File: src/rtl/pwm_ctrl_pkg.sv
// Shared constants and types for the pwm duty command stage.
package pwm_ctrl_pkg;

    localparam int DATA_W = 16;

    localparam logic [2:0] ADDR_DUTY_L = 3'd0;
    localparam logic [2:0] ADDR_DUTY_H = 3'd1;
    localparam logic [2:0] ADDR_FREQ_L = 3'd2;
    localparam logic [2:0] ADDR_FREQ_H = 3'd3;
    localparam logic [2:0] ADDR_CTRL   = 3'd4;
    localparam logic [2:0] ADDR_STEP   = 3'd5;

    typedef enum logic [1:0] {
        DISARMED = 2'd0,
        RUN      = 2'd1,
        FAILSAFE = 2'd2
    } ctrlState_t;

    typedef logic [DATA_W-1:0] word_t;

endpackage

File: src/rtl/pwm_slew_step.sv
// One slew step: move current toward target by at most step.
// A zero step jumps straight to the target.
module pwm_slew_step
    import pwm_ctrl_pkg::*;
(
    input  word_t      current,
    input  word_t      target,
    input  logic [7:0] step,
    output word_t      nextDuty
);

    logic          up;
    word_t         hi;
    word_t         lo;
    logic [DATA_W:0] diff;
    logic [DATA_W:0] stepExt;

    always_comb begin
        up       = (target >= current);
        hi       = up ? target : current;
        lo       = up ? current : target;
        diff     = {1'b0, hi} - {1'b0, lo};
        stepExt  = {{(DATA_W - 7){1'b0}}, step};
        nextDuty = target;
        if (step != 8'd0 && diff > stepExt) begin
            nextDuty = up ? current + {8'd0, step}
                          : current - {8'd0, step};
        end
    end

endmodule

File: src/rtl/pwm_duty_ctrl.sv
// Host-facing duty/period command stage with slew limiting and
// a watchdog that forces a failsafe duty when commits stop.
module pwm_duty_ctrl
    import pwm_ctrl_pkg::*;
#(
    parameter int          TICK_DIV      = 1000,
    parameter int          TIMEOUT_TICKS = 50,
    parameter logic [15:0] FAILSAFE_DUTY = 16'h0000,
    parameter logic [15:0] FREQ_RESET    = 16'hFFFF
) (
    input  logic       clk,
    input  logic       reset,
    input  logic       wr_en,
    input  logic [2:0] wr_addr,
    input  logic [7:0] wr_data,
    output logic [7:0] pwmDutyl,
    output logic [7:0] pwmDutyh,
    output logic [7:0] pwmFreql,
    output logic [7:0] pwmFreqh,
    output logic       pwm_on,
    output logic       timeout
);

    localparam int CNT_W = $clog2(TICK_DIV);
    localparam int WD_W  = $clog2(TIMEOUT_TICKS + 1);
    localparam logic [CNT_W-1:0] CNT_MAX  = CNT_W'(TICK_DIV - 1);
    localparam logic [WD_W-1:0]  WD_LIMIT = WD_W'(TIMEOUT_TICKS);

    ctrlState_t       state;
    word_t            duty;
    word_t            target;
    word_t            period;
    logic [7:0]       dutyLo;
    logic [7:0]       freqLo;
    logic [7:0]       step;
    logic [CNT_W-1:0] tickCnt;
    logic [WD_W-1:0]  wdog;

    logic       wrDutyLo;
    logic       commit;
    logic       wrFreqLo;
    logic       wrFreqHi;
    logic       wrStep;
    logic       enWr;
    logic       disWr;
    logic       tick;
    logic       expire;
    logic [WD_W-1:0] wdNext;
    word_t      newTarget;
    word_t      slewTarget;
    word_t      slewNext;

    always_comb begin
        wrDutyLo = 1'b0;
        commit   = 1'b0;
        wrFreqLo = 1'b0;
        wrFreqHi = 1'b0;
        wrStep   = 1'b0;
        enWr     = 1'b0;
        disWr    = 1'b0;
        if (wr_en) begin
            unique case (1'b1)
                (wr_addr == ADDR_DUTY_L): wrDutyLo = 1'b1;
                (wr_addr == ADDR_DUTY_H): commit   = 1'b1;
                (wr_addr == ADDR_FREQ_L): wrFreqLo = 1'b1;
                (wr_addr == ADDR_FREQ_H): wrFreqHi = 1'b1;
                (wr_addr == ADDR_STEP):   wrStep   = 1'b1;
                (wr_addr == ADDR_CTRL): begin
                    enWr  = wr_data[0];
                    disWr = ~wr_data[0];
                end
                default: ;
            endcase
        end
    end

    assign newTarget  = {wr_data, dutyLo};
    assign tick       = (state != DISARMED) && (tickCnt == CNT_MAX);
    assign wdNext     = wdog + 1'b1;
    assign expire     = tick && (state == RUN) && (wdNext == WD_LIMIT);
    assign slewTarget = (state == FAILSAFE) ? FAILSAFE_DUTY : target;

    pwm_slew_step uSlew (
        .current  (duty),
        .target   (slewTarget),
        .step     (step),
        .nextDuty (slewNext)
    );

    always_ff @(posedge clk or posedge reset) begin
        if (reset) begin
            state   <= DISARMED;
            duty    <= '0;
            target  <= '0;
            period  <= FREQ_RESET;
            dutyLo  <= '0;
            freqLo  <= '0;
            step    <= '0;
            tickCnt <= '0;
            wdog    <= '0;
            pwm_on  <= 1'b0;
            timeout <= 1'b0;
        end else begin
            if (wrDutyLo) dutyLo <= wr_data;
            if (wrFreqLo) freqLo <= wr_data;
            if (wrFreqHi) period <= {wr_data, freqLo};
            if (wrStep)   step   <= wr_data;
            if (commit)   target <= newTarget;

            unique case (state)
                DISARMED: begin
                    duty    <= '0;
                    tickCnt <= '0;
                    wdog    <= '0;
                    timeout <= 1'b0;
                    if (enWr) begin
                        state  <= RUN;
                        pwm_on <= 1'b1;
                    end
                end
                RUN, FAILSAFE: begin
                    tickCnt <= tick ? '0 : tickCnt + 1'b1;
                    if (disWr) begin
                        state   <= DISARMED;
                        duty    <= '0;
                        tickCnt <= '0;
                        wdog    <= '0;
                        pwm_on  <= 1'b0;
                        timeout <= 1'b0;
                    end else if (commit) begin
                        // a tick coinciding with a commit still slews
                        // toward the target registered before it
                        state   <= RUN;
                        timeout <= 1'b0;
                        wdog    <= '0;
                        if (step == 8'd0)
                            duty <= newTarget;
                        else if (tick)
                            duty <= slewNext;
                    end else if (expire) begin
                        state   <= FAILSAFE;
                        timeout <= 1'b1;
                        duty    <= (step == 8'd0) ? FAILSAFE_DUTY
                                                  : slewNext;
                    end else begin
                        if (tick && state == RUN)
                            wdog <= wdNext;
                        if (tick || step == 8'd0)
                            duty <= slewNext;
                    end
                end
                default: begin
                    state  <= DISARMED;
                    pwm_on <= 1'b0;
                end
            endcase
        end
    end

    assign pwmDutyl = duty[7:0];
    assign pwmDutyh = duty[15:8];
    assign pwmFreql = period[7:0];
    assign pwmFreqh = period[15:8];

endmodule
File: config.mk
export PLATFORM = ihp-sg13g2
export DESIGN_NAME = pwm_duty_ctrl
export DESIGN_NICKNAME = d
export VERILOG_FILES = /design/src/rtl/pwm_ctrl_pkg.sv /design/src/rtl/pwm_slew_step.sv /design/src/rtl/pwm_duty_ctrl.sv
export SDC_FILE = /design/constraint.sdc
export NUM_CORES = 1
export LEC_CHECK = 0
export CAP_MARGIN = 10
export CORE_MARGIN = 25
export CORE_UTILIZATION = 40
export CTS_CLUSTER_SIZE = 6
export DETAILED_ROUTE_END_ITERATION = 8
export DONT_BUFFER_PORTS = 1
export PLACE_DENSITY = 0.52
export SLEW_MARGIN = 20
export SYNTH_ARGS = -nofsm -noshare
export SYNTH_HDL_FRONTEND = slang
export SYNTH_SLANG_ARGS = --single-unit
File: constraint.sdc
create_clock -name clk -period 4.25 [get_ports clk]
set_clock_uncertainty 0.1 [all_clocks]
set_input_delay 0.425 -clock clk [delete_from_list [all_inputs] [get_ports clk]]
set_output_delay 0.425 -clock clk [all_outputs]
set_load 0.1 [all_outputs]
### Word level (Yosys, flattened, before mapping)

Index checks and enable logic that the tools add are counted.

| cells by class | value |
|---|---|
| $mul | 0 |
| multiplexer cells | 47 |
| order comparisons | 2 |
| div/mod/pow operators | 0 |
| bitwise operators | 1 |
| shifts and indexed selects | 0 |
| reductions and logical operators | 17 |
| equality and inequality tests | 16 |
| add/sub/neg operators | 5 |

Operator list:

| kind | count |
|---|---|
| $mux W16 | 12 |
| $pmux W16 S2 | 1 |
| $mux W6 | 4 |
| $mux W10 | 2 |
| $pmux W10 S2 | 1 |
| $mux W1 | 19 |
| $gt A17 B8 Y1 | 1 |
| $sub A16 B16 Y17 | 1 |
| $add A16 B8 Y16 | 1 |
| $ge A16 B16 Y1 | 1 |
| $sub A16 B8 Y16 | 1 |
| $ne A4 B4 Y1 const B | 3 |
| $pmux W6 S2 | 1 |
| $add A10 B1 Y10 const B | 1 |
| $eq A10 B10 Y1 const B | 1 |
| $ne A5 B5 Y1 const B | 2 |
| $logic_not A8 Y1 | 1 |
| $mux W2 | 4 |
| $reduce_bool A8 Y1 | 1 |
| $add A6 B1 Y6 const B | 1 |
| $eq A3 B2 Y1 const B | 2 |
| $eq A3 B3 Y1 const B | 2 |
| $eq A6 B6 Y1 const B | 1 |
| $reduce_and A2 Y1 | 3 |
| other kinds (14) | 21 |

| storage, ports and cells | value |
|---|---|
| latch bits | 0 |
| bits in writable memories | 0 |
| bits in registers | 92 |
| output and inout port bits | 34 |
| memories | 0 |
| memory bits (read-only) | 0 |
| input bits | 14 |

### Longest topological paths before layout

Gate-level depths: netlist (run 1).

| depth | value |
|---|---|
| depth in word-level cells | 13 |
| depth in mapped cells | 24 |

### Hierarchy

From an unflattened synthesis (run 1), not the netlist that was laid out.

| unflattened totals | value |
|---|---|
| cells, all modules | 919 |
| area total of the unflattened synthesis | 13232.5 sq um |

By module, submodules not included:

| module | area an instance (sq um) | cells each | instances |
|---|---|---|---|
| pwm_duty_ctrl | 7987.6 | 427 | 1 |
| pwm_slew_step | 5244.9 | 492 | 1 |

### Least setup slack after synthesis (run 1)

OpenSTA, ideal clock, no wires.

| timing | value |
|---|---|
| path type | register -> register |
| from | reg duty[10] |
| to | reg duty[15] |
| library setup time | 121 ps |
| slack | 1151 ps |
| data required time | 4029 ps |
| period minus slack after synthesis | 3099 ps |
| data arrival time | 2879 ps |
| stages on the path, launching flop included | 22 |
| cells stage by stage | dfrbpq_1 buf_2 inv_2 nand3_1 buf_8 nand4_1 or4_1 a21o_2 nand2_1 buf_4 buf_4 or3_1 nand4_1 nor4_1 nand4_1 nor4_1 and3_1 buf_4 nor2_2 buf_8 or4_1 nand3_1 |

| between the ends | value |
|---|---|
| cells in the longest elaborated chain, start to end | 11 |
| elaborated cells between the ends (all ways) | 18 |
| those cells by class | 3 x add/sub; 2 x order compare; 12 x mux; 1 x reduce/logical |

Ends and longest elaborated chain:

| what | line | RTL |
|---|---|---|
| start: declaration | pwm_duty_ctrl.sv:30 | `word_t duty;` |
| start signal: assignment | pwm_duty_ctrl.sv:137 | `duty <= newTarget;` |
| start signal: assignment | pwm_duty_ctrl.sv:139 | `duty <= slewNext;` |
| start signal: assignment | pwm_duty_ctrl.sv:143 | `duty <= (step == 8'd0) ? FAILSAFE_DUTY` |
| $ge A16 B16 Y1 | pwm_slew_step.sv:19 | `up = (target >= current);` |
| $mux W16, on equally long branches | pwm_slew_step.sv:20, pwm_slew_step.sv:21 |  |
| $sub A16 B16 Y17 | pwm_slew_step.sv:22 | `diff = {1'b0, hi} - {1'b0, lo};` |
| $gt A17 B8 Y1 | pwm_slew_step.sv:25 | `if (step != 8'd0 && diff > stepExt) begin` |
| $logic_and A1 B1 Y1 | pwm_slew_step.sv:25 |  |
| $mux W16 (*) | pwm_slew_step.sv:25 |  |
| $mux W16, on equally long branches | pwm_duty_ctrl.sv:148, pwm_duty_ctrl.sv:138, pwm_duty_ctrl.sv:143 |  |
| $mux W16, on equally long branches | pwm_duty_ctrl.sv:140, pwm_duty_ctrl.sv:136 |  |
| $mux W16 (*) | pwm_duty_ctrl.sv:130 | `end else if (commit) begin` |
| $mux W16 (*) | pwm_duty_ctrl.sv:123 | `if (disWr) begin` |
| $pmux W16 S2 (*) | pwm_duty_ctrl.sv:110 | `unique case (state)` |

Mark *: on every way between the ends. The rest lies on a longest branch, timed or not. The select of a mux whose other input is x is not followed.
A chain may end at the register's enable or synchronous reset.

### Worst setup path after layout (run 1)

| timing | value |
|---|---|
| from | reg state[0] |
| to | reg duty[2] |

| between the ends | value |
|---|---|
| cells in the longest elaborated chain, start to end | 13 |
| elaborated cells between the ends (all ways) | 30 |
| those cells by class | 1 x add/sub; 2 x order compare; 4 x eq/ne; 13 x mux; 10 x reduce/logical |

Ends and longest elaborated chain:

| what | line | RTL |
|---|---|---|
| start: declaration | pwm_duty_ctrl.sv:29 | `ctrlState_t state;` |
| start signal: assignment | pwm_duty_ctrl.sv:92 | `state <= DISARMED;` |
| start signal: assignment | pwm_duty_ctrl.sv:117 | `state <= RUN;` |
| start signal: assignment | pwm_duty_ctrl.sv:124 | `state <= DISARMED;` |
| $eq A2 B2 Y1 | pwm_duty_ctrl.sv:81, pwm_duty_ctrl.sv:110 |  |
| $mux W16 | pwm_duty_ctrl.sv:81 | `assign slewTarget = (state == FAILSAFE) ? FAILSAFE_DUTY : target;` |
| $ge A16 B16 Y1 | pwm_slew_step.sv:19 |  |
| $mux W16, on equally long branches | pwm_slew_step.sv:20, pwm_slew_step.sv:21 |  |
| $sub A16 B16 Y17 | pwm_slew_step.sv:22 |  |
| $gt A17 B8 Y1 | pwm_slew_step.sv:25 |  |
| $logic_and A1 B1 Y1 | pwm_slew_step.sv:25 |  |
| $mux W16 | pwm_slew_step.sv:25 |  |
| $mux W16, on equally long branches | pwm_duty_ctrl.sv:148, pwm_duty_ctrl.sv:138, pwm_duty_ctrl.sv:143 |  |
| $mux W16, on equally long branches | pwm_duty_ctrl.sv:140, pwm_duty_ctrl.sv:136 |  |
| $mux W16 | pwm_duty_ctrl.sv:130 |  |
| $mux W16 | pwm_duty_ctrl.sv:123 |  |
| $pmux W16 S2 | pwm_duty_ctrl.sv:110 |  |

Parallel ways exist; a longest one is shown, timed or not. The select of a mux whose other input is x is not followed.

==> results of run 1 <==
-- registers in the layout, summed over array words and instances, names as in the netlist --
register	cells
step	8
freqLo	8
timeout	1
state	2
period	16
pwm_on	1
target	16
duty	16
wdog	6
tickCnt	10
dutyLo	8
-- layout make-up --
class	instances	area, um2	share of cell area (%)
inverters	63	347	2.30
multi-input cells	855	8630	57.3
clock buffers	17	749	4.98
flip-flops and latches	92	4510	29.9
clock inverters	4	21.8	0.145
repair buffers	109	798	5.30
-- Yosys cell counts (2+ instances only) --
cell and number:
a21o_1 28, or2_1 11, dfrbpq_1 92, o21ai_1 134, mux2_1 42, buf_2 21
xnor2_1 31, and4_1 8, inv_2 2, inv_1 61, nor4_1 15, nor2b_1 24
nor4_2 2, nor3_1 38, nand2_1 127, a21oi_2 2, and2_1 29, xor2_1 6
or3_1 9, a21o_2 2, nand3_1 34, buf_4 9, nor2_2 3, a22oi_1 26
buf_1 70, and3_1 12, nand2b_1 30, nand3b_1 6, nor2_1 83, nand4_1 28
or4_1 9, a221oi_1 35, buf_8 9, a21oi_1 78
-- cells by family after synthesis --
logic type / Yosys count / synth area share (%)
AO/OA/AOI/OAI: 305 / 21.5
multiplexers: 42 / 5.23
XOR/XNOR: 37 / 3.69
flip-flops: 92 / 30.9
buffers and inverters: 173 / 9.84
AND/OR/NAND/NOR: 471 / 28.8
-- power by group through the flow --
stage | clock network [uW] | registers, uW | logic, uW
6_report | 843 | 1620 | 2510
3_5_place_dp | 0 | 1630 | 2480
3_3_place_gp | 0 | 1630 | 2490
5_1_grt | 885 | 1650 | 2730
4_1_cts | 850 | 1620 | 2490
2_1_floorplan | 0 | 1720 | 1870
-- worst max-delay path, cell delays in order, from the launching register on --
cell      delay, ns
dfrbpq_1       0.28
nand2b_2       0.20
buf_1          0.19
nand2_1        0.20
a22oi_1        0.16
nand4_1        0.22
a21o_2         0.22
nand2_1        0.11
buf_1          0.20
mux2_1         0.16
nand3_1        0.19
mux2_1         0.18
nand4_1        0.12
nor4_1         0.17
nand3_1        0.49
buf_1          0.19
mux2_1         0.13
a221oi_1       0.18
a21o_1         0.11
-- routing by layer --
layer	vias to the layer above	share of wire, %	track usage [%]
Metal4	2	6.5	0.674
Metal1	4022	-	-
Metal5	-	0.067	0
Metal2	3952	50	22.0
Metal3	354	43	13.7
-- per-stage QoR --
step	instances	area (um2)	hold WS (ns)	worst slack [ns]	total power, uW
4_1_cts	1140	15100	0.0780	0.384	4960
5_1_grt	1140	15100	0.0760	0.0411	5260
6_report	1140	15100	0.108	0.332	4970
3_3_place_gp	1119	14300	0.166	0.447	4130
3_5_place_dp	1119	14300	0.166	0.391	4110
2_1_floorplan	1120	14600	0.157	1.15	3590
-- cell usage in the layout, fill, tap and decap left out, types with 2 or more instances in the layout --
cell,n
or2_1,11
or3_1,9
buf_1,105
nand3_1,34
nand3b_1,6
xnor2_1,31
o21ai_1,134
nor2_1,83
and3_1,12
or4_1,9
xor2_1,6
nand2b_1,30
nor4_1,15
nor2_2,3
a21o_2,2
nor2b_1,24
and2_1,29
a221oi_1,35
nand2_1,127
nor3_1,38
dfrbpq_1,92
inv_1,65
mux2_1,42
buf_2,4
nor4_2,2
buf_16,16
a22oi_1,26
inv_2,2
a21oi_1,78
nand4_1,28
a21oi_2,2
a21o_1,28
and4_1,8
-- what timing repair did --
item	4_1_cts	5_1_grt
setup buffers	0	0
resized for setup	0	1
endpoints found under the hold margin	0	0
setup endpoints to repair	0	1
-- path summary, 6_finish.rpt --
kind	start	endpoint	slack, ns	depth (start not counted)
worst max-delay path	state[0]$_DFFE_PP0P_	duty[2]$_DFFE_PP0P_	0.33	18
worst min-delay path	wr_data[1]	period[9]$_DFFE_PP1P_	0.11	1
worst max register to register	state[0]$_DFFE_PP0P_	duty[2]$_DFFE_PP0P_	0.33	18
worst min register to register	freqLo[3]$_DFFE_PP0P_	period[3]$_DFFE_PP1P_	0.17	1
max in group asynchronous	reset	step[6]$_DFFE_PP0P_	2.89	4
min in group asynchronous	reset	wdog[5]$_DFFE_PP0P_	0.35	1
==> flow_summary.ini, run 1 <==
[timing]
finalCritPeriodShare_pct = 92.2
rsz0062_at_grt = false
finalSetupTns_ns = 0
drv_fanout = 1
finalHoldViolations = 0
finalMaxSlewViolations = 0
min_period_ns = 3.92
setup_viol_count_final = 0
tightestPinTransition_ns = 0.624
fmaxAchievable_ghz = 0.255
slew_headroom_pct = 75.1

[cts]
cts-buffers-inserted = 17
cts_tree = done
cts_buffer_depth = 2
htreeDepth = 4
cts_sinks = 92
clk_latency_ns = 0.30
clk_pin_slew_ns = 0.03
root_buffer = buf_8
cts.hold.buffers_added = 0

[synth]
syn_avg_cell_area_um2 = 13.0
ys.flop_type = dfrbpq_1
ys_seq_area_share_pct = 30.9
synth_top_area_share_pct = 30.9
syn_area_um2 = 14600
synth-seq-cells = 92
yosysWarnings = 1
yosys.cell_types.count = 38
yosysTopAreaCell = dfrbpq_1
synth_area_leaders = dfrbpq_1 31%, o21ai_1 8.3%, nand2_1 6.3%
synthCells = 1120
synth_nets = 1134

[route]
drcViolationCount = 0
drt_wl_total_um = 39100
drt-wirelength-per-cell_um = 34.3
wirelength_metal2_um = 19600
metal3WireLength_um = 16900
drt_pass1_iterations = 5
vias_per_cell = 7.31
wl_metal4_um = 2540
drtIter0Drc = 615
antenna_left = 0
via_count = 8330

[hold_path]
hold_path.class = input pin to register

[grt]
antenna_found_initial = 0
grtUsageTotal_pct = 8.84
grt_pass1_vias = 8127
grt_pass1_wl_um = 58500
grt-ovfl-total = 0
grt_max_degree = 17

[critical_path]
crit_type = register to register
cp_max_fo = 8
required_ns = 4.33
end_kind = register
critPathArrivalTime_ns = 4.00
worst_setup_path_start_kind = register

[power_and_ir_drop]
seqPwrFrac_pct = 32.6
swShare_pct = 41.5
powerDensity_nw_per_um2 = 330
p_clk_share_pct = 17.0
vdd_ir_drop_max_v = 0.00882
p_leak_uw = 1.36
internal-power_uw = 2910
pwr-share-comb_pct = 50.4
p_sw_uw = 2060

[outcome]
violations = fanout limit
outcome = finished, violations left

[floorplanning]
die_w_um = 241
core-area_um2 = 35900
fp-row-count = 50
chipHeight_um = 241
die-area_um2 = 58000
initial_core_util_pct = 40.6
tap_cells = 0
ios = 48

[placed_design]
routabilityCongestion = 0.522
place_hpwl_um = 31700
port_buffers = 0

[layout]
fillers = 2327
antenna_cells_inserted = 0
utilization_pct = 41.9
finalNetCount = 1152
layout-drive-gt1-share_pct = 3.07
area_delta_synth_final_pct = 3.31

[run]
cap_violations = 0
No activity file was read; power rests on OpenSTA's default activity.
==> inputs of run 2 (changes only) <==
- PLACE_DENSITY: 0.52 -> 0.61
==> flow_summary.ini, run 2 (synthesis gave the netlist of run 1 again) <==
[route]
antenna_left = 0
drt-wirelength-per-cell_um = 32.4
drt_pass1_iterations = 5
vias_per_cell = 7.37
drt_wl_total_um = 36800
drtIter0Drc = 566
drcViolationCount = 0
via_count = 8365

[cts]
clk_latency_ns = 0.31
clk_pin_slew_ns = 0.03
htreeDepth = 4
cts.hold.buffers_added = 0
cts_buffer_depth = 2
root_buffer = buf_8
cts-buffers-inserted = 17
cts_tree = done
post-cts-setup-buffers = 0
cts_sinks = 92
post_cts_resize_count = 0

[outcome]
violations = fanout limit
outcome = finished, violations left

[timing]
finalSetupTns_ns = 0
fmaxAchievable_ghz = 0.263
setup_viol_count_final = 0
finalCritPeriodShare_pct = 89.3
rsz0062_at_grt = false
slew_headroom_pct = 76.7
drv_fanout = 1
min_period_ns = 3.80
finalMaxSlewViolations = 0
finalHoldViolations = 0
tightestPinTransition_ns = 0.583

[layout]
layout-drive-gt1-share_pct = 2.73
final_common_cell = o21ai_1
utilization_pct = 41.8
finalNetCount = 1147
fillers = 2316
mostFrequentLayoutCells = 134 x o21ai_1, 127 x nand2_1, 104 x buf_1
largest_registers = duty x16, period x16, target x16
area_delta_synth_final_pct = 3.01
antenna_cells_inserted = 0

[critical_path]
end_kind = register
r2r_cells = 20
rr_startpoint = state[1]$_DFFE_PP0P_
critPathArrivalTime_ns = 3.88
reg2reg_to = duty[1]$_DFFE_PP0P_
reg2reg_slack_ns = 0.45
crit_type = register to register
startpoint = state[1]$_DFFE_PP0P_
cp_max_fo = 7
required_ns = 4.34
worst_setup_path_start_kind = register

[floorplanning]
core-area_um2 = 35900
tap_cells = 0
ios = 48
initial_core_util_pct = 40.6
die_w_um = 241
chipHeight_um = 241
die-area_um2 = 58000
fp-row-count = 50

[power_and_ir_drop]
finalPower_uw = 4950
p_leak_uw = 1.36
vdd_ir_drop_max_v = 0.00809
powerDensity_nw_per_um2 = 330

[placed_design]
port_buffers = 0
place_hpwl_um = 29600
routabilityCongestion = 0.511

[hold_path]
worst_hold_path.endpoint = period[8]$_DFFE_PP1P_
hold_depth = 1
hold_path.class = input pin to register
hold_start = wr_data[0]

[grt]
grt-ovfl-total = 0
grt_pass1_vias = 7863
grt_max_degree = 17
grt_pass1_wl_um = 55900
grtUsageTotal_pct = 8.34
antenna_found_initial = 0

[run]
cap_violations = 0
## run 2: final cells by class
class                   instances  area [um2]  area share (%)
multi-input cells             855        8630            57.5
inverters                      63         347            2.31
clock inverters                 4        21.8           0.145
repair buffers                104         755            5.03
clock buffers                  17         749            4.99
flip-flops and latches         92        4510            30.0
## run 2: critical path: stages (launching register included)
cell and delay [ns]:
dfrbpq_1 0.23, nor2b_1 0.24, buf_1 0.20, buf_1 0.19, nor4_1 0.08, a221oi_1 0.19
or4_1 0.17, a21o_2 0.12, buf_1 0.17, buf_1 0.18, nand3_1 0.11, o21ai_1 0.10
xor2_1 0.22, nand3_1 0.14, and3_1 0.12, a221oi_1 0.23, nand3_1 0.29, buf_1 0.21
mux2_1 0.15, a221oi_1 0.16, a21o_1 0.10
## run 2: worst max-delay path by stage
stage / to / slack (ns) / cells past startpoint
2_1_floorplan: duty[15]$_DFFE_PP0P_ / 1.15 / 21
3_3_place_gp: duty[10]$_DFFE_PP0P_ / 0.49 / 17
3_5_place_dp: duty[2]$_DFFE_PP0P_ / 0.52 / 19
4_1_cts: duty[2]$_DFFE_PP0P_ / 0.50 / 19
5_1_grt: duty[9]$_DFFE_PP0P_ / 0.18 / 19
6_report: duty[1]$_DFFE_PP0P_ / 0.45 / 20
## run 2: where the power goes
part,switching (uW),internal (uW)
Clock,274,566
Combinational,1600,882
Sequential,170,1450
## run 2: per-stage QoR
stage	hold WS [ns]	setup WS (ns)	std cells	instance area [um2]
floorplan	0.157	1.15	1120	14600
global placement	0.162	0.495	1114	14200
detailed placement	0.166	0.522	1114	14200
CTS	0.0733	0.500	1135	15000
global route	0.0632	0.177	1135	15000
finish	0.106	0.455	1135	15000
## run 2: layer usage
layer | GRT usage, % | routed length (um) | vias up
Metal1 | - | - | 4013
Metal2 | 21.0 | 18000 | 3985
Metal3 | 13.1 | 16300 | 363
Metal4 | 0.0973 | 2440 | 4
Metal5 | 0 | 18 | -
==> inputs of run 3 (changes only) <==
- ABC_AREA: not set -> 1
- CORE_MARGIN: 25 -> not set
==> flow_summary.ini, run 3 <==
[synth]
synth_top_area_share_pct = 40.1
synth_comb_area_leader = simple AND/OR/NAND/NOR gates
synthSimpleGateAreaFrac_pct = 32.8
ys.flop_type = dfrbpq_1
synthCells = 892
synth_area_leaders = dfrbpq_1 40%, nand2_1 15%, o21ai_1 5.9%
yosysWarnings = 1
synth_xor_area_share_pct = 4.40
syn_area_um2 = 11200
synth_commonest_cells = 235 x nand2_1, 120 x inv_1, 92 x dfrbpq_1, 77 x nor2_1, 73 x o21ai_1
yosysTopAreaCell = dfrbpq_1
yosys.cell_types.count = 30
synth_compound_area_share_pct = 13.6
ys_seq_area_share_pct = 40.1
synth_nets = 906
synth-seq-cells = 92
yosys-mux-area-fraction_pct = 0.323
syn_avg_cell_area_um2 = 12.6
yosysMostFrequentCell = nand2_1

[cts]
clk_pin_slew_ns = 0.03
cts_sinks = 92
htreeDepth = 4
root_buffer = buf_8
cts_tree = done
post-cts-setup-buffers = 0
post_cts_resize_count = 0
cts-buffers-inserted = 17
cts.hold.buffers_added = 0
clk_latency_ns = 0.30
cts_buffer_depth = 2

[floorplanning]
fp-row-count = 43
initial_core_util_pct = 41.4
tap_cells = 0
core-area_um2 = 27200
die-area_um2 = 41000
ios = 48
chipHeight_um = 203
die_w_um = 203

[critical_path]
required_ns = 4.33
end_kind = register
crit_type = register to register
slowest_delay_ns = 0.22
path_common_cell = nand2_2
worst_path_max_delay_cell = dfrbpq_1
critPathArrivalTime_ns = 3.84
cp_max_fo = 8
worst_setup_path_start_kind = register

[grt]
grt_pass1_wl_um = 35000
grtUsageTotal_pct = 7.25
grt-ovfl-total = 0
antenna_found_initial = 0
grt_pass1_vias = 5841
grt_max_degree = 17

[timing]
min_period_ns = 3.76
finalCritPeriodShare_pct = 88.6
tightestPinTransition_ns = 0.527
drv_fanout = 1
fmaxAchievable_ghz = 0.266
slew_headroom_pct = 79.0
finalHoldViolations = 0
finalMaxSlewViolations = 0
rsz0062_at_grt = false
setup_viol_count_final = 0
finalSetupTns_ns = 0

[route]
drt-wirelength-per-cell_um = 22.7
drt_wl_total_um = 21500
antenna_left = 0
drt_pass1_iterations = 4
drtIter0Drc = 233
drcViolationCount = 0
vias_per_cell = 5.88
via_count = 5571

[layout]
largest_registers = duty x16, period x16, target x16
finalNetCount = 960
layout-drive-gt1-share_pct = 7.91
final_common_cell = nand2_1
area_delta_synth_final_pct = 8.40
utilization_pct = 44.8
mostFrequentLayoutCells = 235 x nand2_1, 124 x inv_1, 92 x dfrbpq_1
fillers = 1730
antenna_cells_inserted = 0

[power_and_ir_drop]
seqPwrFrac_pct = 34.9
finalPower_uw = 4620
internal-power_uw = 2730
swShare_pct = 40.9
p_leak_uw = 0.980
p_sw_uw = 1890
p_clk_share_pct = 18.0
pwr-share-comb_pct = 47.1
vdd_ir_drop_max_v = 0.00633
powerDensity_nw_per_um2 = 379

[outcome]
violations = fanout limit
outcome = finished, violations left

[placed_design]
port_buffers = 0
routabilityCongestion = 0.533
place_hpwl_um = 17700

[hold_path]
hold_path.class = input pin to register

[run]
cap_violations = 0
-- run 3: cell types whose count changed after synthesis, sizes merged, moves of 15 or more --
cell / before / now
mux2: 42 / 2
o21ai: 134 / 73
a21oi: 80 / 50
nor4: 17 / 2
nand3: 34 / 51
nand2b: 31 / 9
nor3: 38 / 12
nand4: 28 / 6
inv: 63 / 124
a221oi: 35 / 3
and2: 29 / 3
nand2: 128 / 270
buf: 110 / 28
-- run 3: power groups by stage --
| stage | registers, uW | logic, uW | clock network (uW) |
|---|---|---|---|
| 2_1_floorplan | 1760 | 1610 | 0 |
| 3_3_place_gp | 1620 | 2160 | 0 |
| 3_5_place_dp | 1620 | 2160 | 0 |
| 4_1_cts | 1620 | 2170 | 846 |
| 5_1_grt | 1630 | 2430 | 880 |
| 6_report | 1610 | 2170 | 831 |
-- run 3: kinds of logic after synthesis --
kind of cell,Yosys count
simple gates,456
compound gates,156
buf+inv,152
flops,92
xor+xnor,34
mux,2
-- run 3: worst max-delay path: cells and delay by family (launching register included) --
kind                      cells  cell delay, ns
buffers and inverters         5            0.62
AOI/OAI and AO/OA             1            0.12
and+or+nand+nor              31            2.47
xor gates and xnor gates      1            0.10
DFF                           1            0.22
-- run 3: worst paths after layout --
path                                             from                endpoint  slack, ns  cells past startpoint
max in group asynchronous                       reset     duty[8]$_DFFE_PP0P_       2.91                      4
worst max register to register   state[0]$_DFFE_PP0P_     duty[3]$_DFFE_PP0P_       0.49                     38
worst max-delay path             state[0]$_DFFE_PP0P_     duty[3]$_DFFE_PP0P_       0.49                     38
min in group asynchronous                       reset   period[1]$_DFFE_PP1P_       0.30                      1
worst min-delay path                       wr_data[5]  period[13]$_DFFE_PP1P_       0.11                      1
worst min register to register  freqLo[6]$_DFFE_PP0P_   period[6]$_DFFE_PP1P_       0.19                      1
-- run 3: final cells by class --
cell class                 instances  area [um2]  share of cell area, %
clock inverter                     4        21.8                  0.179
multi-input combinational        648        5740                   47.2
clock buffer                      17         749                   6.16
inverter                         124         682                   5.61
sequential                        92        4510                   37.0
timing repair buffer              63         466                   3.83
-- run 3: metal layers --
| metal | track usage, % | vias up | routed length [um] |
|---|---|---|---|
| Metal5 | 0 | - | 0 |
| Metal2 | 16.4 | 2491 | 10800 |
| Metal4 | 0 | 0 | 221 |
| Metal1 | - | 3011 | - |
| Metal3 | 12.9 | 69 | 10500 |
-- run 3: through the flow --
stage               instances  setup WS [ns]  hold slack [ns]  instance area [um2]
finish                    948          0.486            0.105                12200
floorplan                 892           1.05            0.158                11200
global route              948         0.0308           0.0668                12200
detailed placement        927          0.421            0.169                11400
CTS                       948          0.410           0.0789                12200
global placement          927          0.488            0.169                11400
